==> config.mk <==
export PLATFORM = asap7
export DESIGN_NAME = sccb_slave
export DESIGN_NICKNAME = d
export VERILOG_FILES = /design/src/rtl/sccb_slave.sv
export SDC_FILE = /design/constraint.sdc
export NUM_CORES = 1
export LEC_CHECK = 0
export BUFFER_PORTS_ARGS = -buffer_cell BUFx2_ASAP7_75t_R
export CORE_MARGIN = 1
export CORE_UTILIZATION = 54
export CORNER = BC
export DETAILED_ROUTE_END_ITERATION = 12
export PLACE_DENSITY = 0.86
export RECOVER_POWER = 25
export SYNTH_ARGS = -nofsm -noshare
export SYNTH_HDL_FRONTEND = slang
export SYNTH_SLANG_ARGS = --single-unit
==> constraint.sdc <==
# times in ps, capacitances in fF
create_clock -name i_clk -period 225 [get_ports i_clk]
set_input_delay 56.25 -clock i_clk [delete_from_list [all_inputs] [get_ports i_clk]]
set_output_delay 56.25 -clock i_clk [all_outputs]
set_load 0.5 [all_outputs]
==> src/rtl/sccb_slave.sv <==
// -----------------------------------------------------------------------------
// sccb_slave
//   SCCB / I2C-style target that stands in for the OV5642 register port
//   (8-bit device ID, 16-bit register address, 8-bit data). It is intended for
//   loopback bring-up and simulation of the SCCB master. It decodes the
//   SIOC/SIOD pin traffic and turns it into strobes on a simple register-file
//   interface.
//
// Ports
//   i_clk        system clock, at least 16x the SIOC frequency
//   i_rst        synchronous, active-high reset
//   i_sioc       SCCB clock from the master (asynchronous)
//   i_siod_in    SCCB data as seen on the pin (asynchronous)
//   o_siod_oe    1 = pull SIOD low (open drain), 0 = release
//   o_reg_addr   current register address
//   o_reg_wdata  write data, valid while o_reg_we is high
//   o_reg_we     one-cycle write strobe
//   o_reg_re     one-cycle read strobe
//   i_reg_rdata  read data, valid on the cycle after o_reg_re
//   o_busy       high whenever the FSM is not idle
//   o_start_det  one-cycle pulse on each START / repeated START
//   o_stop_det   one-cycle pulse on each STOP
// -----------------------------------------------------------------------------
module sccb_slave #(
    parameter logic [7:0] DEVICE_ID = 8'h78
) (
    input  logic        i_clk,
    input  logic        i_rst,
    input  logic        i_sioc,
    input  logic        i_siod_in,
    output logic        o_siod_oe,
    output logic [15:0] o_reg_addr,
    output logic [7:0]  o_reg_wdata,
    output logic        o_reg_we,
    output logic        o_reg_re,
    input  logic [7:0]  i_reg_rdata,
    output logic        o_busy,
    output logic        o_start_det,
    output logic        o_stop_det
);

    typedef enum logic [3:0] {
        S_IDLE,
        S_ID,
        S_ADDR_HI,
        S_ADDR_LO,
        S_WDATA,
        S_ACK,
        S_RDATA,
        S_MACK,
        S_WAIT_STOP
    } state_t;

    // Synchronizers plus one history stage for edge detection. They reset to
    // the idle-bus level so that leaving reset never looks like a bus event.
    logic r_sioc_s1, r_sioc_s2, r_sioc_d;
    logic r_siod_s1, r_siod_s2, r_siod_d;

    state_t      r_state;
    state_t      r_next;       // receive state to enter once the ACK completes
    logic [2:0]  r_bit_cnt;
    logic [6:0]  r_rx_shift;   // the 8th bit is taken straight from the pin
    logic [7:0]  r_tx_shift;
    logic        r_ack_on;     // ACK low phase already started
    logic        r_rd_armed;   // next drive edge in RDATA sends the MSB
    logic        r_re_pend;    // read strobe one cycle after an address bump
    logic        r_cap;        // read data is valid this cycle
    logic        r_inc;        // post-write address increment
    logic        r_siod_oe;
    logic [15:0] r_reg_addr;
    logic [7:0]  r_reg_wdata;
    logic        r_reg_we;
    logic        r_reg_re;
    logic        r_start_det;
    logic        r_stop_det;

    logic       w_start;
    logic       w_stop;
    logic       w_rise;
    logic       w_fall;
    logic [7:0] w_rx_byte;

    always_ff @(posedge i_clk) begin
        if (i_rst) begin
            r_sioc_s1 <= 1'b1;
            r_sioc_s2 <= 1'b1;
            r_sioc_d  <= 1'b1;
            r_siod_s1 <= 1'b1;
            r_siod_s2 <= 1'b1;
            r_siod_d  <= 1'b1;
        end else begin
            r_sioc_s1 <= i_sioc;
            r_sioc_s2 <= r_sioc_s1;
            r_sioc_d  <= r_sioc_s2;
            r_siod_s1 <= i_siod_in;
            r_siod_s2 <= r_siod_s1;
            r_siod_d  <= r_siod_s2;
        end
    end

    // SIOC must be stable high across the SIOD transition for START/STOP.
    assign w_start   = r_sioc_s2 & r_sioc_d & r_siod_d & ~r_siod_s2;
    assign w_stop    = r_sioc_s2 & r_sioc_d & ~r_siod_d & r_siod_s2;
    assign w_rise    = r_sioc_s2 & ~r_sioc_d;
    assign w_fall    = ~r_sioc_s2 & r_sioc_d;
    assign w_rx_byte = {r_rx_shift, r_siod_s2};

    always_ff @(posedge i_clk) begin
        if (i_rst) begin
            r_state     <= S_IDLE;
            r_next      <= S_IDLE;
            r_bit_cnt   <= 3'd7;
            r_rx_shift  <= 7'd0;
            r_tx_shift  <= 8'd0;
            r_ack_on    <= 1'b0;
            r_rd_armed  <= 1'b0;
            r_re_pend   <= 1'b0;
            r_cap       <= 1'b0;
            r_inc       <= 1'b0;
            r_siod_oe   <= 1'b0;
            r_reg_addr  <= 16'd0;
            r_reg_wdata <= 8'd0;
            r_reg_we    <= 1'b0;
            r_reg_re    <= 1'b0;
            r_start_det <= 1'b0;
            r_stop_det  <= 1'b0;
        end else begin
            r_reg_we    <= 1'b0;
            r_start_det <= 1'b0;
            r_stop_det  <= 1'b0;
            r_reg_re    <= r_re_pend;
            r_re_pend   <= 1'b0;
            r_inc       <= 1'b0;
            // Read data arrives the cycle after the strobe.
            r_cap       <= r_reg_re;
            if (r_cap)
                r_tx_shift <= i_reg_rdata;
            if (r_inc)
                r_reg_addr <= r_reg_addr + 16'd1;

            if (w_start) begin
                r_start_det <= 1'b1;
                r_siod_oe   <= 1'b0;
                r_bit_cnt   <= 3'd7;
                r_ack_on    <= 1'b0;
                r_rd_armed  <= 1'b0;
                r_state     <= S_ID;
            end else if (w_stop) begin
                r_stop_det  <= 1'b1;
                r_siod_oe   <= 1'b0;
                r_bit_cnt   <= 3'd7;
                r_ack_on    <= 1'b0;
                r_rd_armed  <= 1'b0;
                r_state     <= S_IDLE;
            end else begin
                case (r_state)
                    S_ID, S_ADDR_HI, S_ADDR_LO, S_WDATA: begin
                        if (w_rise) begin
                            r_rx_shift <= w_rx_byte[6:0];
                            if (r_bit_cnt != 3'd0) begin
                                r_bit_cnt <= r_bit_cnt - 3'd1;
                            end else begin
                                r_bit_cnt <= 3'd7;
                                r_ack_on  <= 1'b0;
                                r_state   <= S_ACK;
                                case (r_state)
                                    S_ID: begin
                                        if (w_rx_byte[7:1] != DEVICE_ID[7:1]) begin
                                            r_state <= S_WAIT_STOP;
                                        end else if (w_rx_byte[0]) begin
                                            // Read uses whatever address is retained.
                                            r_reg_re <= 1'b1;
                                            r_next   <= S_RDATA;
                                        end else begin
                                            r_next <= S_ADDR_HI;
                                        end
                                    end
                                    S_ADDR_HI: begin
                                        r_reg_addr[15:8] <= w_rx_byte;
                                        r_next           <= S_ADDR_LO;
                                    end
                                    S_ADDR_LO: begin
                                        r_reg_addr[7:0] <= w_rx_byte;
                                        r_next          <= S_WDATA;
                                    end
                                    default: begin
                                        // Address is held during the strobe and
                                        // bumped on the following cycle.
                                        r_reg_wdata <= w_rx_byte;
                                        r_reg_we    <= 1'b1;
                                        r_inc       <= 1'b1;
                                        r_next      <= S_WDATA;
                                    end
                                endcase
                            end
                        end
                    end

                    S_ACK: begin
                        if (w_fall) begin
                            if (!r_ack_on) begin
                                r_siod_oe <= 1'b1;
                                r_ack_on  <= 1'b1;
                            end else begin
                                r_ack_on <= 1'b0;
                                if (r_next == S_RDATA) begin
                                    // The edge that ends the ACK also launches the MSB.
                                    r_siod_oe  <= ~r_tx_shift[7];
                                    r_tx_shift <= {r_tx_shift[6:0], 1'b0};
                                    r_bit_cnt  <= 3'd7;
                                    r_state    <= S_RDATA;
                                end else begin
                                    r_siod_oe <= 1'b0;
                                    r_state   <= r_next;
                                end
                            end
                        end
                    end

                    S_RDATA: begin
                        if (w_fall) begin
                            if (r_rd_armed) begin
                                r_rd_armed <= 1'b0;
                                r_siod_oe  <= ~r_tx_shift[7];
                                r_tx_shift <= {r_tx_shift[6:0], 1'b0};
                                r_bit_cnt  <= 3'd7;
                            end else if (r_bit_cnt == 3'd0) begin
                                r_siod_oe <= 1'b0;
                                r_state   <= S_MACK;
                            end else begin
                                r_siod_oe  <= ~r_tx_shift[7];
                                r_tx_shift <= {r_tx_shift[6:0], 1'b0};
                                r_bit_cnt  <= r_bit_cnt - 3'd1;
                            end
                        end
                    end

                    S_MACK: begin
                        if (w_rise) begin
                            if (!r_siod_s2) begin
                                // Strobe one cycle later so it sees the new address.
                                r_reg_addr <= r_reg_addr + 16'd1;
                                r_re_pend  <= 1'b1;
                                r_rd_armed <= 1'b1;
                                r_state    <= S_RDATA;
                            end else begin
                                r_state <= S_WAIT_STOP;
                            end
                        end
                    end

                    S_WAIT_STOP: begin
                        r_siod_oe <= 1'b0;
                    end

                    S_IDLE: begin
                        r_siod_oe <= 1'b0;
                    end

                    default: begin
                        r_siod_oe <= 1'b0;
                        r_state   <= S_IDLE;
                    end
                endcase
            end
        end
    end

    assign o_siod_oe   = r_siod_oe;
    assign o_reg_addr  = r_reg_addr;
    assign o_reg_wdata = r_reg_wdata;
    assign o_reg_we    = r_reg_we;
    assign o_reg_re    = r_reg_re;
    assign o_busy      = (r_state != S_IDLE);
    assign o_start_det = r_start_det;
    assign o_stop_det  = r_stop_det;

endmodule

-- Word-level counts from Yosys, hierarchy flattened
Index checks and enable logic that the tools add are counted.
- flip-flop bits (word level): 65
- latch bits: 0
- memory bits (writable): 0
- bits in read-only memories: 0
- input bits: 12
- word-level logic and storage cells: 176
- memories kept: 0
- add/subtract/negate cells: 2
- $mul: 0
- div/mod/pow operators: 0
- $lt $le $gt $ge: 0
- eq/ne operators: 31
- shifts and indexed selects: 0
- multiplexer cells: 75
- bitwise gates (word level): 21
- reduce and logical (&&, ||, !) cells: 24
- operators with widths (operator ; number):
    $mux W16 ; 7
    $mux W8 ; 11
    $mux W4 ; 13
    $ne A4 B4 Y1 const B ; 8
    $pmux W16 S2 ; 1
    $mux W1 ; 27
    $mux W3 ; 9
    $ne A2 B2 Y1 const B ; 11
    $eq A4 B3 Y1 const B ; 5
    $pmux W4 S5 ; 1
    $reduce_and A9 Y1 ; 2
    $add A16 B1 Y16 const B ; 1
    $pmux W8 S2 ; 1
    $not A1 Y1 ; 14
    $reduce_and A4 Y1 ; 3
    $reduce_and A6 Y1 ; 2
    $reduce_or A5 Y1 ; 2
    $pmux W3 S3 ; 1
    $eq A4 B2 Y1 const B ; 2
    $pmux W4 S2 ; 1
    $and A1 B1 Y1 ; 7
    $ne A7 B6 Y1 const B ; 1
    $reduce_and A7 Y1 ; 1
    $reduce_bool A3 Y1 ; 2
    16 further kinds ; 20

-- Depth between registers and ports, before layout
Gate-level depths: netlist of the first run.
- depth after elaboration: 8
- depth in mapped cells: 9
- depth with buffers taken out: 6

-- Worst setup path before layout of the first run
OpenSTA, ideal clock, no wires.
- kind: register -> register
- from: register r_state[0]
- to: register r_tx_shift[4]
- setup time: 10.1 ps
- data arrival time: 212.1 ps
- required time: 214.9 ps
- slack: 2.8 ps
- stages on the path, launching flop included: 8
- buffers on the path: 2
- clock period less this slack: 222.2 ps
- cell sequence: DFFHQNx1 BUFx4f OR4x2 NAND2x2 AND5x2 BUFx6f NAND2x1 OA211x2
- cells in the longest elaborated chain, start to end: 4
- elaborated cells between the ends (all ways): 5
- those cells by class: eq/ne: 2; mux: 3
- ends and longest elaborated chain (element ; RTL line ; RTL):
    from (decl) ; 59 ; state_t r_state;
    from (signal assigned) ; 214 ; r_state <= r_next;
    $eq A4 B3 Y1 ; 156 ; case (r_state)
    $pmux W8 S2 * ; 156 ;
    $mux W8 * ; 148 ; end else if (w_stop) begin
    $mux W8 * ; 141 ; if (w_start) begin
    to (signal assigned) ; 137 ; r_tx_shift <= i_reg_rdata;
    to (signal assigned) ; 209 ; r_tx_shift <= {r_tx_shift[6:0], 1'b0};
    to (signal assigned) ; 225 ; r_tx_shift <= {r_tx_shift[6:0], 1'b0};
    to (decl) ; 63 ; logic [7:0] r_tx_shift;
Mark *: on every way between the ends. The rest lies on a longest branch, timed or not.
A chain may end at the register's enable or synchronous reset.

-- Worst setup path after layout of the first run
- from: register r_state[2]
- to: register r_tx_shift[7]
Same word-level chain as after synthesis.

==> results of run 1 <==
==> kinds of logic (layout without fill, tap and decap cells) <==
| kind of cell | Yosys count | count (layout) | synth area share |
|---|---|---|---|
| flops | 64 | 64 | 0.314 |
| xor+xnor | 13 | 13 | 0.0356 |
| simple gates | 185 | 185 | 0.294 |
| buf+inv | 96 | 163 | 0.101 |
| compound gates | 132 | 132 | 0.255 |
==> per-layer routing <==
metal / track usage / vias to the layer above
M5: 0.0328 / 0
M6: 0 / 0
M7: 0 / -
M1: - / 1832
M4: 0.0233 / 67
M3: 0.208 / 352
M2: 0.221 / 2443
==> state kept, by name (all words and copies together), names as in the netlist <==
name,flops
o_reg_addr,16
o_reg_re,1
o_reg_wdata,8
o_reg_we,1
o_siod_oe,1
o_start_det,1
o_stop_det,1
r_ack_on,1
r_bit_cnt,3
r_cap,1
r_next,3
r_rd_armed,1
r_re_pend,1
r_rx_shift,7
r_sioc_d,1
r_sioc_s1,1
r_sioc_s2,1
r_siod_d,1
r_siod_s1,1
r_siod_s2,1
r_state,4
r_tx_shift,8
==> stage by stage <==
stage | setup TNS, ps | worst slack, ps | cell area, um^2 | std cells
finish | 0 | 4.97 | 67.4 | 633
CTS | 0 | 1.41 | 67.2 | 633
global route | -1.67 | -1.03 | 67.4 | 633
global placement | 0 | 5.56 | 65.4 | 615
floorplan | 0 | 2.84 | 59.4 | 490
detailed placement | 0 | 2.40 | 65.4 | 615
==> where the power goes <==
part / internal (mW) / leakage, nW / switching [mW]
sequential: 0.466 / 10.3 / 0.0210
clock: 0.138 / 1.19 / 0.168
combinational: 0.257 / 36.9 / 0.331
total: 0.861 / 48.4 / 0.519
==> Yosys cell counts, types with 8 or more instances <==
library cell,n
AND4x1,9
AND3x1,17
BUFx3,8
OR2x2,10
OA21x2,18
AO21x1,28
OA211x2,31
AO32x1,8
XNOR2x2,9
NAND2x1,56
AND2x2,17
INVx1,55
DFFHQNx1,64
BUFx2,25
OAI21x1,19
AOI21x1,13
NOR2x1,14
OR3x1,24
OR4x1,16
==> cell type report <==
type | instances | area (um^2) | share of cell area
multi-input combinational | 330 | 34.9 | 0.517
sequential | 64 | 18.7 | 0.277
timing repair buffer | 89 | 7.39 | 0.110
inverter | 58 | 2.67 | 0.0396
tap | 76 | 2.22 | 0.0329
clock buffer | 13 | 1.31 | 0.0195
clock inverter | 3 | 0.277 | 0.00411
==> path summary, 6_finish.rpt <==
kind	cells after the start	to
setup reg to reg	7	r_tx_shift[7]
hold / removal	2	r_sioc_s1
hold reg to reg	1	r_siod_s2
setup / recovery	7	r_tx_shift[7]
==> timing repair <==
action / CTS / global route
resized for setup: 2 / 9
setup endpoints to repair: 2 / 15
setup buffers: 2 / 0
==> worst max-delay path, cell delays in order (launching register included) <==
cell and delay, ps:
DFFHQNx2 48, BUFx4f 20, BUFx6f 15, OR4x2 35, NAND2x2 12, AND5x2 47
NAND2x1 10, OA211x2 27
==> metrics, run 1 <==
status finished, final reports clean; TritonRoute pass-1 iters 4; M3 WL 624 um; fmax between 4 and 5 GHz; clock latency on the worst-skew pair around 48 ps; synth warn 1; Synth Flop Type DFFHQNx1; Worst EP arrival 267 ps; proportion of layout cells with a drive suffix above 1 0.382; RSZ-0062 raised after global routing yes; Unique masters post-synth between 40 and 50; Syn Nets around 500; CTS HTree Levels 3; post-synthesis register bit count 64; routed length on M2 ~410 um; synthesized area 59.4 um^2; Tightest Pin Transition between 100 and 150 ps; Slew HR 0.674; max layer used M5; Syn-to-layout area delta 13.5%; Hold Slack about 19 ps; VDD IR max 8.53 mV; first-pass GRT wire length approximately 2.0 mm; area leader, netlist DFFHQNx1; TritonCTS buffer count 9; synth top area cells DFFHQNx1 (31%), NAND2x1 (8.2%), OA211x2 (6.1%); flop-to-flop setup slack just under 5 ps; Post-Synthesis Cells 490; Min-Delay Startpoint i_sioc; WS Path Type reg -> reg; global placement routability congestion 0.611; clock-pin transition on the worst setup and hold timing paths between 20 and 30 ps; Initial Utilization 0.556; min cycle time layout between 200 and 250 ps; commonest non-fill, non-tap cell in the layout DFFHQNx1; IO Count 42; Clock Tree Buf Depth 2; Hold/Removal Path Class in -> reg; syn avg cell area 0.121 um^2; Critical Path End Type register; leak pwr 48.4 nW; routed vias approximately 4700; fin crit share 0.978; M4 Wirelength approximately 140 um; num rows 38; Final Max Tran Viols 0; startpoint class of the critical path register; DRT antenna net count 0; diode count 0; Die Area between 150 and 200 um^2; Final setup viols 0; number of max-cap violations 0; Power Total around 1.4 mW; Worst Skew approximately 5.4 ps; largest net degree at the start of global routing 40; Yosys top cell area share 0.314; DR iter-0 viols ~180; pwr/cell area ~20000 nW/um^2; DP HPWL 936 um; fill count roughly 550; I/O Buffers just over 40; post-detailed-route via-to-cell ratio roughly 7.4; DRC 0; most frequent cells in the layout DFFHQNx1 (62), INVx1 (55), NAND2x1 (55), BUFx2 (55), BUFx3 (41); CP Max Fanout 15; utilization after layout 0.631; Final Net Count approximately 560; r2r startpoint r_state[2]; global-route usage over all layers 0.100; clock root buffer BUFx2; ys async rst share 0; Post-CTS Hold Buffers 0; grt total ovfl 0; drt wl/cell about 1.9 um; WP data required 272 ps; TritonCTS clock tree done; CP Launch Point r_state[2]; Final Hold Vio Count 0; vias in the first global route 4326; Core Area between 100 and 150 um^2; sequential element share of the synthesized area 0.314; Die Wd 12.5 um; final WL between 1 and 1.5 mm; clock sinks 64; Die Span Y about 12 um
(Power assumes the default switching activity.)
==> run 2: changes to the inputs <==
--- a/config.mk
+++ b/config.mk
@@ -7,11 +7,10 @@
 export LEC_CHECK = 0
 export BUFFER_PORTS_ARGS = -buffer_cell BUFx2_ASAP7_75t_R
 export CORE_MARGIN = 1
-export CORE_UTILIZATION = 54
+export CORE_UTILIZATION = 40
 export CORNER = BC
 export DETAILED_ROUTE_END_ITERATION = 12
-export PLACE_DENSITY = 0.86
-export RECOVER_POWER = 25
+export PLACE_DENSITY = 0.69
 export SYNTH_ARGS = -nofsm -noshare
 export SYNTH_HDL_FRONTEND = slang
 export SYNTH_SLANG_ARGS = --single-unit
==> run 2 against run 1 <==
Against the previous run: combinational power decreased by 6.1%; maximum frequency is 0.42% lower; flip-flop and latch count is the same; critical path depth rose by 1; critical path type unchanged; largest cell class unchanged.
==> metrics, run 2 (synthesis results as in run 1) <==
final WL 1.31 mm (+6.9%); Critical Path End Type register; Power Total 1.60 mW (+16%); Die Area 201 um^2 (+29%); Post-CTS Hold Buffers 0 (unchanged); fmax 4.53 GHz (-0.42%); pwr/cell area 23100 nW/um^2 (+13%); min cycle time layout 221 ps (+0.921 ps); drt wl/cell 2.03 um (+5.0%); global-route usage over all layers 0.0827 (-0.0173); post-detailed-route via-to-cell ratio 7.27 (-1.9%); CP Max Fanout 10 (-5); number of max-cap violations 0 (unchanged); worst r2r dst o_reg_addr[7]; clock sinks 64 (unchanged); Hold Slack 21.0 ps (+2.01 ps); Die Span Y 14.2 um (+14%); VDD IR max 6.02 mV (-29%); DP HPWL 991 um (+5.8%); hold path depth 2 (unchanged); TritonCTS clock tree done; DR iter-0 viols 118 (-35%); startpoint class of the critical path register; Syn-to-layout area delta 16.5%; clock latency on the worst-skew pair 49 ps (about the same); Tightest Pin Transition 126 ps (+21.7 ps); I/O Buffers 41 (unchanged); Worst EP arrival 257 ps (-10 ps); Min-Delay Startpoint i_sioc; IO Count 42 (unchanged); max reg flops 16 (unchanged); num rows 44 (+16%); Hold/Removal Path Class in -> reg; fin crit share 0.982 (+0.00409); M4 Wirelength 132 um (-6.4%); first-pass GRT wire length 2.07 mm (+3.9%); DP Cell Count 625 (+1.6%); grt total ovfl 0 (unchanged); M3 WL 655 um (+5.0%); clock-pin transition on the worst setup and hold timing paths 16 ps (-11 ps); Core Area 144 um^2 (+35%); largest net degree at the start of global routing 28 (-30%); Final Net Count 563 (-0.18%); diode count 0 (unchanged); Clock Tree Buf Depth 2 (unchanged); clock root buffer BUFx4; Post-Layout Cell Count 644 (+1.7%); Setup WS post-layout 4.04 ps (-0.921 ps); routed length on M2 483 um (+17%); Worst Hold End r_sioc_s1; TritonCTS buffer count 9 (unchanged); DRT antenna net count 0 (unchanged); Die Wd 14.2 um (+14%); r2r startpoint r_state[0]; proportion of layout cells with a drive suffix above 1 0.385 (+0.00249); flop-to-flop setup slack 4 ps (about the same); WS Path Type reg -> reg; TritonRoute pass-1 iters 4 (unchanged); routed vias 4685 (-0.19%); vias in the first global route 4342 (+0.37%); leak pwr 50.1 nW (+3.4%); WP data required 261 ps (-11 ps); pre-CTS setup slack 3.32 ps (+0.925 ps); Worst Reg-to-Reg Cells 8 (+1); most frequent cells in the layout DFFHQNx1 (62), NAND2x1 (55), INVx1 (54), BUFx3 (43), BUFx2 (41); Final setup viols 0 (unchanged); commonest non-fill, non-tap cell in the layout DFFHQNx1; Final Hold Vio Count 0 (unchanged); CTS HTree Levels 3 (unchanged); global placement routability congestion 0.587 (-3.9%); Slew HR 0.606 (-0.0678); DRC 0 (unchanged); Final TNS setup 0 ps (unchanged); Final Max Tran Viols 0 (unchanged); Initial Utilization 0.412 (-0.144); status finished, final reports clean; Worst Skew 3.19 ps (-2.25 ps)
## run 2: cell types whose count changed in the layout (fill, tap and decap cells not counted), sizes merged
cell | previous run | this run
INV | 61 | 59
BUF | 102 | 103
## run 2: worst max-delay path, cell delays in order, from the launching register on
cell      delay, ps
DFFHQNx2         55
NAND2x2          17
XNOR2x1          20
BUFx3            23
AND2x2           30
BUFx3            23
NAND2x1          11
OA21x2           20
AOI21x1           8
## run 2: report_power, final
group | leakage, nW | internal, mW | total (mW) | switching (mW)
Combinational | 36.8 | 0.237 | 0.551 | 0.314
Sequential | 10.3 | 0.467 | 0.492 | 0.0254
Clock | 2.92 | 0.375 | 0.556 | 0.181
## run 2: final cells by class
type	count	area [um^2]
timing repair buffer	88	7.33
clock inverter	1	0.117
sequential	64	18.7
fill	733	75.1
clock buffer	15	3.02
multi-input combinational	330	34.8
tap	88	2.57
inverter	58	2.68
## run 2: worst max path at each step
stage	start	end	slack, ps	depth (start not counted)
6_report	r_state[0]	o_reg_addr[7]	4	8
5_1_grt	r_state[0]	o_reg_addr[7]	-0.2	8
4_1_cts	o_reg_we	o_reg_we	2	4
3_5_place_dp	r_state[0]	r_state[0]	3	6
3_3_place_gp	r_state[0]	r_state[0]	6	6
2_1_floorplan	r_state[0]	r_tx_shift[4]	3	7
## run 2: routing by layer
metal,share of wire,track usage
M2,0.37,0.181
M3,0.50,0.169
M4,0.10,0.0225
M5,0.029,0.0282
M6,0,0
M7,0,0
## run 2: repair_timing
item / CTS / global route
setup buffers: 1 / 2
resized for setup: 3 / 2
endpoints found under the setup margin: 3 / 3
## run 2: through the flow
step	cell area, um^2	utilization
final	69.2	0.480
after global routing	69.2	0.480
after CTS	69.0	0.478
after detailed placement	65.7	0.455
after global placement	65.7	0.455
after floorplan	59.4	-
==> run 3: changes to the inputs <==
--- a/config.mk
+++ b/config.mk
@@ -10,7 +10,7 @@
 export CORE_UTILIZATION = 40
 export CORNER = BC
 export DETAILED_ROUTE_END_ITERATION = 12
-export PLACE_DENSITY = 0.69
+export PLACE_DENSITY = 0.67
 export SYNTH_ARGS = -nofsm -noshare
 export SYNTH_HDL_FRONTEND = slang
 export SYNTH_SLANG_ARGS = --single-unit
==> constraint.sdc (replaced) <==
# times in ps, capacitances in fF
create_clock -name i_clk -period 230 [get_ports i_clk]
set_input_delay 57.5 -clock i_clk [delete_from_list [all_inputs] [get_ports i_clk]]
set_output_delay 57.5 -clock i_clk [all_outputs]
set_load 0.5 [all_outputs]
==> run 3 against run 2 <==
Against the previous run: critical path depth fell by 2; cell count fell by 1.1%; non-clock buffer count fell by 6; first-iteration DRC count rose by 2.5%; clock skew fell by 0.13 ps; wire length fell by 2.2%; largest cell class unchanged; largest power group is now combinational logic.
==> metrics, run 3 (synthesis results as in run 1) <==
DRT antenna net count 0 (unchanged); Hold/Removal Path Class in -> reg; number of max-cap violations 0 (unchanged); clock latency on the worst-skew pair 47 ps (-2 ps); vias in the first global route 4307 (-0.81%); leak pwr 48.2 nW (-3.8%); DRC 0 (unchanged); DP Cell Count 621 (-0.64%); CP Launch Point r_state[0]; Setup crit end r_state[0]; most frequent cells in the layout DFFHQNx1 (61), INVx1 (55), NAND2x1 (55), BUFx2 (42), BUFx3 (39); fin crit share 0.985 (+0.00342); TritonRoute pass-1 iters 3 (-1); largest net degree at the start of global routing 23 (-18%); Final TNS setup 0 ps (unchanged); clock root buffer BUFx4; proportion of layout cells with a drive suffix above 1 0.375 (-0.00966); M4 Wirelength 138 um (+4.5%); Final Hold Vio Count 0 (unchanged); post-detailed-route via-to-cell ratio 7.33 (+0.82%); TritonCTS buffer count 9 (unchanged); startpoint class of the critical path register; Worst Skew 3.07 ps (-0.127 ps); DR iter-0 viols 121 (+2.5%); num rows 44 (unchanged); DP HPWL 980 um (-1.1%); I/O Buffers 41 (unchanged); clock-pin transition on the worst setup and hold timing paths 15 ps (about the same); commonest non-fill, non-tap cell in the layout DFFHQNx1; TritonCTS clock tree done; Final Net Count 557 (-1.1%); RSZ-0062 raised after global routing no; final WL 1.28 mm (-2.2%); flop-to-flop setup slack 3 ps (about the same); first-pass GRT wire length 2.04 mm (-1.6%); diode count 0 (unchanged); grt total ovfl 0 (unchanged); VDD IR max 5.82 mV (-3.3%); WS Path Type reg -> reg; Core Area 144 um^2 (unchanged); routed length on M2 475 um (-1.7%); r2r startpoint r_state[0]; Final Max Tran Viols 0 (unchanged); Die Span Y 14.2 um (unchanged); max reg flops 16 (unchanged); Die Area 201 um^2 (unchanged); utilization after layout 0.469 (-0.0105); Post-CTS Hold Buffers 0 (unchanged); sequential cell area 18.7 um^2 (about the same); Worst EP arrival 263 ps (+6 ps); Initial Utilization 0.412 (unchanged); Critical Path End Type register; Final setup viols 0 (unchanged); M3 WL 626 um (-4.4%); min cycle time layout 227 ps (+5.70 ps); IO Count 42 (unchanged); CTS HTree Levels 3 (unchanged); clock sinks 64 (unchanged); WP data required 266 ps (+5 ps); Multi-input gate area 34.8 um^2 (about the same); status finished, final reports clean; global-route usage over all layers 0.0807 (-0.00196); Clock Tree Buf Depth 2 (unchanged); max layer used M5; pwr/cell area 21000 nW/um^2 (-9.0%); Die Wd 14.2 um (unchanged); Worst Reg-to-Reg Cells 6 (-2); fmax 4.41 GHz (-2.5%); drt wl/cell 2.01 um (-1.1%); fill count 723 (-1.4%); Syn-to-layout area delta 14.0%; CP Max Fanout 10 (unchanged); global placement routability congestion 0.569 (-3.1%); routed vias 4672 (-0.28%); worst r2r dst r_state[0]; Tightest Pin Transition 127 ps (+0.920 ps); Post-Layout Cell Count 637 (-1.1%); Slew HR 0.603 (-0.00288)
[run 3: layout make-up]
cell class	instances	share of cell area
clock buffers	13	0.0310
clock inverters	2	0.00258
inverters	58	0.0394
multi-input cells	330	0.514
flip-flops and latches	64	0.276
well taps	88	0.0379
repair buffers	82	0.0988
[run 3: per-layer routing]
metal,global-route usage,up-vias
M2,0.181,2512
M1,-,1816
M4,0.0277,47
M6,0,0
M5,0.0247,0
M7,0,-
M3,0.159,297
[run 3: critical path, cell delays in order (launching register included)]
cell      delay (ps)
DFFHQNx2          53
BUFx3             25
XOR2x1            23
AO32x1            24
OR4x1             41
OA211x2           38
AOI211x1          11
[run 3: stage by stage]
step	power (mW)	hold slack [ps]	cell area, um^2	setup WS, ps
after floorplan	0.957	30.4	59.4	7.84
after global placement	1.01	30.7	65.3	7.94
final	1.42	24.4	67.7	3.35
after detailed placement	1.01	30.6	65.3	4.88
after global routing	1.46	20.7	67.7	0.369
after CTS	1.42	22.4	67.5	0.115
[run 3: repair_timing]
action                                  CTS  global route
hold endpoints to repair                  0             0
endpoints found under the setup margin    1             3
gates resized for setup                   1             3
setup buffers                             0             1
[run 3: worst min-delay path by stage]
stage,start,endpoint,slack (ps),depth (start not counted)
2_1_floorplan,r_sioc_s1,r_sioc_s2,30,1
3_3_place_gp,r_sioc_s1,r_sioc_s2,31,1
3_5_place_dp,r_sioc_s1,r_sioc_s2,31,1
4_1_cts,i_siod_in,r_siod_s1,22,2
5_1_grt,i_siod_in,r_siod_s1,21,2
6_report,i_siod_in,r_siod_s1,24,2
[run 3: power by group]
part	internal, mW	total (mW)	switching [mW]	leakage (nW)
clock	0.249	0.413	0.165	2.00
sequential	0.458	0.483	0.0248	10.4
combinational	0.221	0.527	0.306	35.8
